<file path="src/rtl/fifo_flow_ctrl.sv">
// Synchronous FIFO with hysteresis flow control.
// A lane producer writes through push/valid/data_in. The downstream arbiter
// reads with pop and receives pause/continua back-pressure.
// Ports:
//   clk, reset (async, active-low)
//   push, valid, data_in       write side
//   pop, data_out, valid_out   read side (1-cycle read latency)
//   umbral_alto, umbral_bajo   pause / resume thresholds (alto == 0 disables)
//   empty, full, count         occupancy
//   pause, continua            flow-control level / resume pulse
//   overflow_err, underflow_err  sticky error flags
module fifo_flow_ctrl #(
    parameter int unsigned BUS_SIZE   = 5,
    parameter int unsigned ADDR_WIDTH = 3
) (
    input  logic                  clk,
    input  logic                  reset,
    input  logic                  push,
    input  logic                  valid,
    input  logic [BUS_SIZE-1:0]   data_in,
    input  logic                  pop,
    input  logic [ADDR_WIDTH:0]   umbral_alto,
    input  logic [ADDR_WIDTH:0]   umbral_bajo,
    output logic [BUS_SIZE-1:0]   data_out,
    output logic                  valid_out,
    output logic                  empty,
    output logic                  full,
    output logic [ADDR_WIDTH:0]   count,
    output logic                  pause,
    output logic                  continua,
    output logic                  overflow_err,
    output logic                  underflow_err
);

    localparam int unsigned MEM_LENGTH = 1 << ADDR_WIDTH;
    localparam int unsigned CNT_W      = ADDR_WIDTH + 1;

    typedef enum logic {
        ST_NORMAL = 1'b0,
        ST_PAUSED = 1'b1
    } fc_state_e;

    logic [BUS_SIZE-1:0]   mem_q [MEM_LENGTH];
    logic [ADDR_WIDTH-1:0] wr_ptr_q, wr_ptr_d;
    logic [ADDR_WIDTH-1:0] rd_ptr_q, rd_ptr_d;
    logic [CNT_W-1:0]      count_q, count_d;
    logic [BUS_SIZE-1:0]   data_out_q, data_out_d;
    logic                  valid_out_q, valid_out_d;
    logic                  ovf_q, ovf_d;
    logic                  unf_q, unf_d;
    fc_state_e             state_q, state_d;
    logic                  pause_q, pause_d;
    logic                  continua_q, continua_d;

    logic empty_c, full_c, rd_acc_c, wr_acc_c;

    // Occupancy flags come straight from the registered count.
    assign empty_c = (count_q == '0);
    assign full_c  = (count_q == CNT_W'(MEM_LENGTH));

    // A pop on a full FIFO frees a slot in the same cycle, so the push is kept.
    assign rd_acc_c = pop & ~empty_c;
    assign wr_acc_c = push & valid & (~full_c | rd_acc_c);

    // Datapath next-state: pointers, count, read data, sticky errors.
    always_comb begin
        wr_ptr_d    = wr_ptr_q;
        rd_ptr_d    = rd_ptr_q;
        count_d     = count_q + CNT_W'(wr_acc_c) - CNT_W'(rd_acc_c);
        data_out_d  = data_out_q;
        valid_out_d = 1'b0;
        ovf_d       = ovf_q;
        unf_d       = unf_q;
        if (wr_acc_c) begin
            wr_ptr_d = wr_ptr_q + ADDR_WIDTH'(1);
        end
        if (rd_acc_c) begin
            rd_ptr_d    = rd_ptr_q + ADDR_WIDTH'(1);
            data_out_d  = mem_q[rd_ptr_q];
            valid_out_d = 1'b1;
        end
        if (push && valid && !wr_acc_c) begin
            ovf_d = 1'b1;
        end
        if (pop && empty_c) begin
            unf_d = 1'b1;
        end
    end

    // Flow-control FSM next-state and registered outputs.
    always_comb begin
        state_d    = state_q;
        pause_d    = 1'b0;
        continua_d = 1'b0;
        case (state_q)
            ST_NORMAL: begin
                if ((umbral_alto != '0) && (count_q >= umbral_alto)) begin
                    state_d = ST_PAUSED;
                    pause_d = 1'b1;
                end
            end
            ST_PAUSED: begin
                pause_d = 1'b1;
                // Disabling flow control also releases the producer.
                if ((umbral_alto == '0) || (count_q <= umbral_bajo)) begin
                    state_d    = ST_NORMAL;
                    pause_d    = 1'b0;
                    continua_d = 1'b1;
                end
            end
            default: begin
                state_d = ST_NORMAL;
            end
        endcase
    end

    // Control and status registers.
    always_ff @(posedge clk or negedge reset) begin
        if (!reset) begin
            wr_ptr_q    <= '0;
            rd_ptr_q    <= '0;
            count_q     <= '0;
            data_out_q  <= '0;
            valid_out_q <= 1'b0;
            ovf_q       <= 1'b0;
            unf_q       <= 1'b0;
            state_q     <= ST_NORMAL;
            pause_q     <= 1'b0;
            continua_q  <= 1'b0;
        end else begin
            wr_ptr_q    <= wr_ptr_d;
            rd_ptr_q    <= rd_ptr_d;
            count_q     <= count_d;
            data_out_q  <= data_out_d;
            valid_out_q <= valid_out_d;
            ovf_q       <= ovf_d;
            unf_q       <= unf_d;
            state_q     <= state_d;
            pause_q     <= pause_d;
            continua_q  <= continua_d;
        end
    end

    // Storage array; contents are don't-care after reset.
    always_ff @(posedge clk) begin
        if (wr_acc_c) begin
            mem_q[wr_ptr_q] <= data_in;
        end
    end

    assign data_out      = data_out_q;
    assign valid_out     = valid_out_q;
    assign empty         = empty_c;
    assign full          = full_c;
    assign count         = count_q;
    assign pause         = pause_q;
    assign continua      = continua_q;
    assign overflow_err  = ovf_q;
    assign underflow_err = unf_q;

endmodule

</file>
<file path="config.mk">
export PLATFORM = asap7
export DESIGN_NAME = fifo_flow_ctrl
export DESIGN_NICKNAME = d
export VERILOG_FILES = /design/src/rtl/fifo_flow_ctrl.sv
export SDC_FILE = /design/constraint.sdc
export NUM_CORES = 1
export LEC_CHECK = 0
export BUFFER_PORTS_ARGS = -buffer_cell BUFx3_ASAP7_75t_R
export CORE_MARGIN = 1
export CORE_UTILIZATION = 40
export CORNER = WC
export CTS_CLUSTER_SIZE = 30
export DETAILED_ROUTE_END_ITERATION = 8
export PLACE_DENSITY = 0.6
export SYNTH_ARGS = -nofsm -noshare
export SYNTH_HDL_FRONTEND = slang
export SYNTH_SLANG_ARGS = --single-unit
</file>
<file path="constraint.sdc">
# times in ps, capacitances in fF
create_clock -name clk -period 590 [get_ports clk]
set_input_delay 147.5 -clock clk [delete_from_list [all_inputs] [get_ports clk]]
set_output_delay 147.5 -clock clk [all_outputs]
set_load 5 [all_outputs]
</file>
==> flow_metrics.env, run 1 <==
export IMPL_dr_max_layer_used="M5"
export IMPL_startpoint_type="register"
export IMPL_cts_resized=0
export IMPL_drcViolationCount=0
export IMPL_m2_length_um=370
export IMPL_syn_inst=349
export IMPL_ys_warn_count=1
export IMPL_dpl_cell_count=463
export IMPL_fp_row_count=39
export IMPL_fmax_mhz=2040
export IMPL_p_clk_share_pct=13.9
export IMPL_fillers=601
export IMPL_utilization_pct=45.9
export IMPL_netlist_area_um2=45.8
export IMPL_fin_cells=479
export IMPL_dp_hpwl_um=582
export IMPL_power_switching_uw=186
export IMPL_clock_latency_ps=89
export IMPL_synth_seq_area_share_pct=42.0
export IMPL_totalWireLength_um=832
export IMPL_cts_htree_levels=3
export IMPL_drt_iter0_drc=94
export IMPL_numCtsBuffers=9
export IMPL_clkSinkCount=60
export IMPL_die_width_um=12.7
export IMPL_num_vias=3022
export IMPL_leakage_uw=0.525
export IMPL_grt_max_degree=44
export IMPL_dpl_instance_area_um2=49.7
export IMPL_drive_above_1_share_pct=29.9
export IMPL_yosys_most_used_dff="DFFHQNx1"
export IMPL_finalCritPeriodShare_pct=83.2
export IMPL_ant_nets=0
export IMPL_endpoint_kind="output port"
export IMPL_cp_arrival_ps=343
export IMPL_post_cts_setup_buffers=0
export IMPL_grt_setup_unrepaired="no"
export IMPL_final_common_cell="INVx1"
export IMPL_cts_tree="done"
export IMPL_placeableCoreArea_um2=112
export IMPL_sequentialPowerShare_pct=38.2
export IMPL_cp_required_ps=443
export IMPL_clkSlewWorstSetupHoldPaths_ps=30
export IMPL_slew_headroom_pct=37.5
export IMPL_grt_pass1_vias=2755
export IMPL_design_area_um2=51.4
export IMPL_overflow=0
export IMPL_p_int_uw=331
export IMPL_die_y_um=12.7
export IMPL_placement_io_buffers=33
export IMPL_p_sw_share_pct=36.0
export IMPL_via_per_inst=6.31
export IMPL_async_flop_share_pct=33.3
export IMPL_slowest_delay_ps=94
export IMPL_m4_length_um=56
export IMPL_synth_seq_cells=60
export IMPL_final_cell_mix="INVx1 (63), AO21x1 (44), AND3x1 (40), DFFHQNx1 (40), BUFx3 (34)"
export IMPL_setup_viol=0
export IMPL_max_vdd_ir_drop_uv=3560
export IMPL_initial_core_util_pct=40.9
export IMPL_crit_chain="BUFx2 > NAND3x2 > NOR2x1 > BUFx3"
export IMPL_fin_nets=415
export IMPL_syn_to_final_growth_pct=12.2
export IMPL_critPathKind="reg -> out"
export IMPL_hold_path_class="in -> async"
export IMPL_gr_usage_all_layers_pct=6.42
export IMPL_dieArea_um2=161
export IMPL_wl_per_cell_um=1.74
export IMPL_avgSynthCellArea_um2=0.131
export IMPL_diodes=0
export IMPL_cpMaxStageDelayCell="DFFASRHQNx1"
export IMPL_boundaryPins=34
export IMPL_place_gp_congestion=0.528
export IMPL_comb_power_share_pct=47.9
export IMPL_fin_skew_ps=6.28
export IMPL_cp_max_fo=9
export IMPL_tns_ps=0
export IMPL_slew_viol_final=0
export IMPL_clk_root_buffer_cell="BUFx4"
export IMPL_powerDensity_nw_per_um2=10100
export IMPL_synthDistinctLibCells=37
export IMPL_tightest_slew_ps=200
export IMPL_grt_first_pass_wirelength_um=1330
export IMPL_ctsHoldBuffers=0
export IMPL_fin_crit_ps=491
export IMPL_drt_pass1_iter_count=3
export IMPL_cts_buffer_depth=2
export IMPL_outcome="completed"
export IMPL_maxCapViolations=0
export IMPL_cpLargestDelayFamily="buffers and inverters"
export IMPL_worstPathBufferInverterCount=2
export IMPL_dr_wl_m3_um=377
export IMPL_hold_viol_final=0
-- power groups by stage --
stage / combinational (uW) / sequential [uW] / clock (uW)
floorplan: 228 / 196 / 0
global placement: 247 / 201 / 0
detailed placement: 248 / 202 / 0
CTS: 249 / 198 / 72.4
global route: 262 / 201 / 75.2
finish: 248 / 198 / 71.6
-- cells in the mapped netlist (all sizes together), types with 3 or more instances --
cell        n  area share (%)
OA21        3            0.67
XNOR2       7             2.5
NAND2      32             7.0
AO31        5             2.5
DFFASRHQN  20              17
OA211      24             6.1
OR2         4             1.0
AND2       11             2.1
OAI21       3            0.76
BUF        22             5.6
OR3        15             2.9
AND3       40             7.6
INV        64             6.4
DFFHQN     40              25
AO21       44             8.4
-- worst paths after layout --
check                           slack [ps]          from           end  depth (start not counted)
worst max-delay path                    99      count[2]          full                          4
worst min-delay path                    60         reset  overflow_err                          1
worst max register to register         110      count[0]      count[2]                          8
worst min register to register          81  overflow_err  overflow_err                          1
max in group asynchronous              497         reset   data_out[4]                          1
min in group clk                        81  overflow_err  overflow_err                          1
-- final cells by class --
cell class                 instances  area [um^2]  share of cell area [%]
clock buffer                      16         1.74                    3.37
inverter                          64         2.95                    5.73
multi-input combinational        202         21.0                    40.8
sequential                        60         19.2                    37.4
tap                               78         2.27                    4.42
tie                               20        0.875                    1.70
timing repair buffer              39         3.34                    6.49
-- stage by stage --
| step | setup WS [ps] | power [uW] | hold slack, ps |
|---|---|---|---|
| after floorplan | 63.7 | 425 | 77.6 |
| after global placement | 76.7 | 448 | 81.2 |
| after detailed placement | 72.6 | 450 | 83.2 |
| after global routing | 83.2 | 538 | 57.2 |
| after CTS | 95.4 | 519 | 59.2 |
| final | 99.3 | 517 | 60.2 |
-- flip-flops by register name (all words and copies together), names as in the netlist --
signal	flops
continua	1
count	4
data_out	5
mem_q	40
overflow_err	1
pause	1
rd_ptr_q	3
underflow_err	1
valid_out	1
wr_ptr_q	3
-- worst register-to-register path, stage delays in order, from the launching register on --
cell	delay, ps
DFFASRHQNx1	89
AND4x1	69
OR2x6	56
INVx11	18
OA21x2	42
OR2x2	39
FAx1	35
XNOR2x2	65
XNOR2x2	42
-- layer usage --
metal  up-vias  global-route usage (%)
M1        1217                       -
M2        1616                    15.6
M3         160                    11.6
M4          29                    1.95
M5           0                    2.50
M6           0                       0
M7           -                       0
-- kinds of logic after synthesis --
family | share of synthesized area [%]
flip-flops | 42.0
buffers and inverters | 12.1
AND/OR/NAND/NOR | 22.6
other | 0.0955
adder cells (fa/ha/maj) | 0.732
AO/OA/AOI/OAI | 20.0
XOR/XNOR | 2.51
No activity file was read; power rests on OpenSTA's default activity.
==> inputs of run 2 (changes only) <==
==> constraint.sdc (replaced) <==
# times in ps, capacitances in fF
create_clock -name clk -period 500 [get_ports clk]
set_input_delay 125 -clock clk [delete_from_list [all_inputs] [get_ports clk]]
set_output_delay 125 -clock clk [all_outputs]
set_load 5 [all_outputs]
==> flow_metrics.env, run 2 (same netlist as run 1, synthesis figures left out) <==
export IMPL_die_width_um=12.7
export IMPL_drive_above_1_share_pct=30.1
export IMPL_crit_chain="AND4x1 > OR2x6 > INVx11 > OA21x2 > OR2x2 > FAx1 > XNOR2x2 > XNOR2x2"
export IMPL_numCtsBuffers=9
export IMPL_setup_viol=0
export IMPL_worstPathBufferInverterCount=1
export IMPL_ant_nets=0
export IMPL_endpoint_kind="register"
export IMPL_cp_required_ps=565
export IMPL_num_vias=2984
export IMPL_placeableCoreArea_um2=112
export IMPL_largest_reg_flops=40
export IMPL_slowest_delay_ps=90
export IMPL_outcome="completed"
export IMPL_utilization_pct=46.5
export IMPL_critPathKind="reg -> reg"
export IMPL_powerDensity_nw_per_um2=12200
export IMPL_drt_iter0_drc=49
export IMPL_cts_buffer_depth=2
export IMPL_diodes=0
export IMPL_slew_viol_final=0
export IMPL_overflow=0
export IMPL_die_y_um=12.7
export IMPL_dieArea_um2=161
export IMPL_grt_max_degree=44
export IMPL_fin_nets=416
export IMPL_clkSinkCount=60
export IMPL_place_gp_congestion=0.526
export IMPL_cp_max_fo=8
export IMPL_drt_pass1_iter_count=3
export IMPL_fillers=610
export IMPL_clk_root_buffer_cell="BUFx4"
export IMPL_hold_viol_final=0
export IMPL_dr_wl_m3_um=375
export IMPL_clkSlewWorstSetupHoldPaths_ps=33
export IMPL_drcViolationCount=0
export IMPL_boundaryPins=34
export IMPL_path_common_cell="XNOR2x2"
export IMPL_m4_length_um=61
export IMPL_cts_tree="done"
export IMPL_cts_htree_levels=3
export IMPL_post_cts_setup_buffers=0
export IMPL_tns_ps=0
export IMPL_cpMaxStageDelayCell="DFFASRHQNx1"
export IMPL_grt_setup_unrepaired="no"
export IMPL_gr_usage_all_layers_pct=6.36
export IMPL_grt_pass1_vias=2785
export IMPL_initial_core_util_pct=40.9
export IMPL_final_cell_mix="INVx1 (63), AO21x1 (44), AND3x1 (40), DFFHQNx1 (40), BUFx3 (34)"
export IMPL_fmax_mhz=2090
export IMPL_leakage_uw=0.542
export IMPL_syn_to_final_growth_pct=13.6
export IMPL_placement_io_buffers=33
export IMPL_cts_resized=0
export IMPL_dp_slack_ps=7.98
export IMPL_fin_skew_ps=6.34
export IMPL_final_common_cell="INVx1"
export IMPL_ctsHoldBuffers=0
export IMPL_fp_row_count=39
export IMPL_grt_first_pass_wirelength_um=1330
export IMPL_hold_path_class="in -> async"
export IMPL_fin_crit_ps=478
export IMPL_via_per_inst=6.22
export IMPL_maxCapViolations=0
export IMPL_cpLargestDelayFamily="simple AND/OR/NAND/NOR gates"
export IMPL_totalWireLength_um=837
export IMPL_top_register="mem_q"
export IMPL_finalCritPeriodShare_pct=95.6
export IMPL_startpoint_type="register"
export IMPL_wl_per_cell_um=1.74
export IMPL_m2_length_um=373
export IMPL_clock_latency_ps=89
export IMPL_dp_hpwl_um=589
export IMPL_layout_setup_ws_ps=22.1
export IMPL_r2r_slack_ps=22
export IMPL_slew_headroom_pct=37.9
export IMPL_tightest_slew_ps=199
export IMPL_max_vdd_ir_drop_uv=5640
export IMPL_cp_arrival_ps=543
[run 2: cell count changes in the layout (fill, tap and decap cells not counted), sizes merged]
cell,delta
INV,+1
[run 2: worst register-to-register path, stage delays in order, from the launching register on]
cell,delay (ps)
DFFASRHQNx1,90
AND4x1,68
OR2x6,57
INVx11,18
OA21x2,42
OR2x2,39
FAx1,34
XNOR2x2,63
XNOR2x2,43
[run 2: final cells by class]
cell class | count | area, um^2 | area share [%]
repair buffers | 40 | 3.48 | 6.69
flip-flops and latches | 60 | 19.2 | 37.0
inverters | 64 | 2.95 | 5.66
tie cells | 20 | 0.875 | 1.68
multi-input cells | 202 | 21.0 | 40.3
clock buffers | 15 | 2.16 | 4.15
well taps | 78 | 2.27 | 4.37
clock inverters | 1 | 0.0729 | 0.140
[run 2: through the flow]
step	total power (uW)	hold slack, ps	cells	instance area (um^2)
3_3_place_gp	532	81.4	464	49.8
4_1_cts	636	36.6	480	52.1
5_1_grt	656	34.1	480	52.1
3_5_place_dp	532	83.3	464	49.8
6_report	633	36.7	480	52.1
2_1_floorplan	501	77.6	368	46.6
[run 2: path summary, 6_finish.rpt]
kind / from / endpoint / cells after the start
setup reg to reg: count[3] / count[2] / 8
setup / recovery: count[3] / count[2] / 8
min in group clk: pop / underflow_err / 2
max in group asynchronous: reset / data_out[3] / 1
hold reg to reg: overflow_err / overflow_err / 1
hold / removal: reset / overflow_err / 1
[run 2: power by group]
part           internal (uW)  total, uW  switching, uW  leakage (uW)
sequential               204        230           26.7         0.167
combinational            141        297            156         0.334
clock                   65.5        106           40.2        0.0414
total                    410        633            223         0.542
[run 2: routing by layer]
layer | vias up | global-route usage [%] | share of wire, %
M1 | 1219 | - | -
M2 | 1597 | 16.2 | 45
M3 | 133 | 11.2 | 45
M4 | 35 | 1.71 | 7.3
M5 | 0 | 2.22 | 3.2
M6 | 0 | 0 | 0
M7 | - | 0 | 0
==> inputs of run 3 (changes only) <==
--- a/config.mk
+++ b/config.mk
@@ -6,12 +6,14 @@
 export NUM_CORES = 1
 export LEC_CHECK = 0
 export BUFFER_PORTS_ARGS = -buffer_cell BUFx3_ASAP7_75t_R
+export CELL_PAD_IN_SITES_DETAIL_PLACEMENT = 1
+export CELL_PAD_IN_SITES_GLOBAL_PLACEMENT = 1
 export CORE_MARGIN = 1
 export CORE_UTILIZATION = 40
 export CORNER = WC
 export CTS_CLUSTER_SIZE = 30
 export DETAILED_ROUTE_END_ITERATION = 8
-export PLACE_DENSITY = 0.6
+export PLACE_DENSITY = 0.71
 export SYNTH_ARGS = -nofsm -noshare
 export SYNTH_HDL_FRONTEND = slang
 export SYNTH_SLANG_ARGS = --single-unit
==> flow_metrics.env, run 3 (same netlist as run 1, synthesis figures left out) <==
export IMPL_clkSlewWorstSetupHoldPaths_ps=34
export IMPL_diodes=0
export IMPL_totalWireLength_um=884
export IMPL_slew_viol_final=0
export IMPL_cts_htree_levels=3
export IMPL_leakage_uw=0.527
export IMPL_fmax_mhz=2120
export IMPL_cts_tree="done"
export IMPL_placement_io_buffers=33
export IMPL_post_cts_setup_buffers=0
export IMPL_layout_setup_ws_ps=28.4
export IMPL_slowest_delay_ps=95
export IMPL_maxCapViolations=0
export IMPL_finalCritPeriodShare_pct=94.3
export IMPL_drcViolationCount=0
export IMPL_gr_usage_all_layers_pct=6.89
export IMPL_fin_crit_ps=472
export IMPL_drt_iter0_drc=92
export IMPL_num_vias=3092
export IMPL_die_y_um=12.7
export IMPL_sequentialPowerShare_pct=37.8
export IMPL_grt_setup_unrepaired="no"
export IMPL_cp_arrival_ps=347
export IMPL_clkSinkCount=60
export IMPL_finalHoldWorstSlack_ps=38.0
export IMPL_dp_slack_ps=14.7
export IMPL_numCtsBuffers=9
export IMPL_tightest_slew_ps=212
export IMPL_placeableCoreArea_um2=112
export IMPL_grt_pass1_vias=3017
export IMPL_hold_path_class="in -> async"
export IMPL_p_clk_share_pct=13.2
export IMPL_syn_to_final_growth_pct=12.4
export IMPL_power_switching_uw=223
export IMPL_via_per_inst=6.43
export IMPL_cp_max_fo=9
export IMPL_slew_headroom_pct=33.7
export IMPL_ctsHoldBuffers=0
export IMPL_largest_reg_flops=40
export IMPL_fin_skew_ps=7.71
export IMPL_place_gp_congestion=0.530
export IMPL_max_vdd_ir_drop_uv=4400
export IMPL_endpoint_kind="output port"
export IMPL_fin_nets=417
export IMPL_drt_pass1_iter_count=3
export IMPL_boundaryPins=34
export IMPL_clock_latency_ps=90
export IMPL_die_width_um=12.7
export IMPL_cp_required_ps=375
export IMPL_clk_root_buffer_cell="BUFx4"
export IMPL_powerDensity_nw_per_um2=11800
export IMPL_wl_per_cell_um=1.84
export IMPL_grt_max_degree=44
export IMPL_critPathKind="reg -> out"
export IMPL_final_cell_mix="INVx1 (63), AO21x1 (44), AND3x1 (40), DFFHQNx1 (40), BUFx3 (34)"
export IMPL_hold_viol_final=0
export IMPL_cts_buffer_depth=2
export IMPL_grt_first_pass_wirelength_um=1430
export IMPL_fp_row_count=39
export IMPL_initial_core_util_pct=40.9
export IMPL_cts_resized=0
export IMPL_final_common_cell="INVx1"
export IMPL_p_int_uw=387
export IMPL_outcome="completed"
export IMPL_dieArea_um2=161
export IMPL_dp_hpwl_um=634
export IMPL_ant_nets=0
export IMPL_top_register="mem_q"
export IMPL_crit_chain="BUFx2 > NAND3x2 > NOR2x1 > BUFx3"
export IMPL_drive_above_1_share_pct=30.3
export IMPL_comb_power_share_pct=49.0
export IMPL_startpoint_type="register"
export IMPL_cpMaxStageDelayCell="DFFASRHQNx1"
export IMPL_p_sw_share_pct=36.5
export IMPL_overflow=0
export IMPL_setup_viol=0
run 3: metal layers:
layer / wire length, um / up-vias / GRT usage [%]
M2: 399 / 1723 / 17.0
M1: - / 1222 / -
M7: 0 / - / 0
M4: 51 / 25 / 2.17
M3: 408 / 122 / 12.6
M5: 24 / 0 / 2.17
M6: 0 / 0 / 0
run 3: final cells by class:
| class | count | area [um^2] |
|---|---|---|
| fillers | 762 | 60.5 |
| well taps | 78 | 2.27 |
| tie cells | 20 | 0.875 |
| repair buffers | 41 | 3.53 |
| multi-input cells | 202 | 21.0 |
| flip-flops and latches | 60 | 19.2 |
| clock inverters | 1 | 0.0729 |
| inverters | 64 | 2.95 |
| clock buffers | 15 | 1.56 |
run 3: worst paths after layout:
check | startpoint | slack (ps) | end | cells past startpoint
setup / recovery | count[2] | 28 | full | 4
hold / removal | reset | 38 | wr_ptr_q[2] | 1
setup reg to reg | count[0] | 29 | count[2] | 8
hold reg to reg | overflow_err | 81 | overflow_err | 1
max in group asynchronous | reset | 429 | data_out[0] | 1
min in group clk | pop | 74 | underflow_err | 2
run 3: critical path, delay by kind of cell (launching register included):
kind                   cells  cell delay [ps]
DFF                        1               95
and+or+nand+nor            2               64
buffers and inverters      2               98
run 3: per-stage QoR:
step / std cells / instance area (um^2) / TNS [ps] / power, uW / utilization (%)
floorplan: 368 / 46.6 / -24.0 / 501 / -
global placement: 465 / 49.9 / 0 / 531 / 44.5
detailed placement: 465 / 49.9 / 0 / 534 / 44.5
CTS: 481 / 51.5 / 0 / 613 / 46.0
global route: 481 / 51.5 / 0 / 633 / 46.0
finish: 481 / 51.5 / 0 / 610 / 46.0
run 3: power by group through the flow:
stage               combinational (uW)  sequential [uW]  clock [uW]
finish                             299              230        80.5
global route                       314              234        85.7
CTS                                300              231        81.4
detailed placement                 299              235           0
global placement                   297              234           0
floorplan                          269              232           0
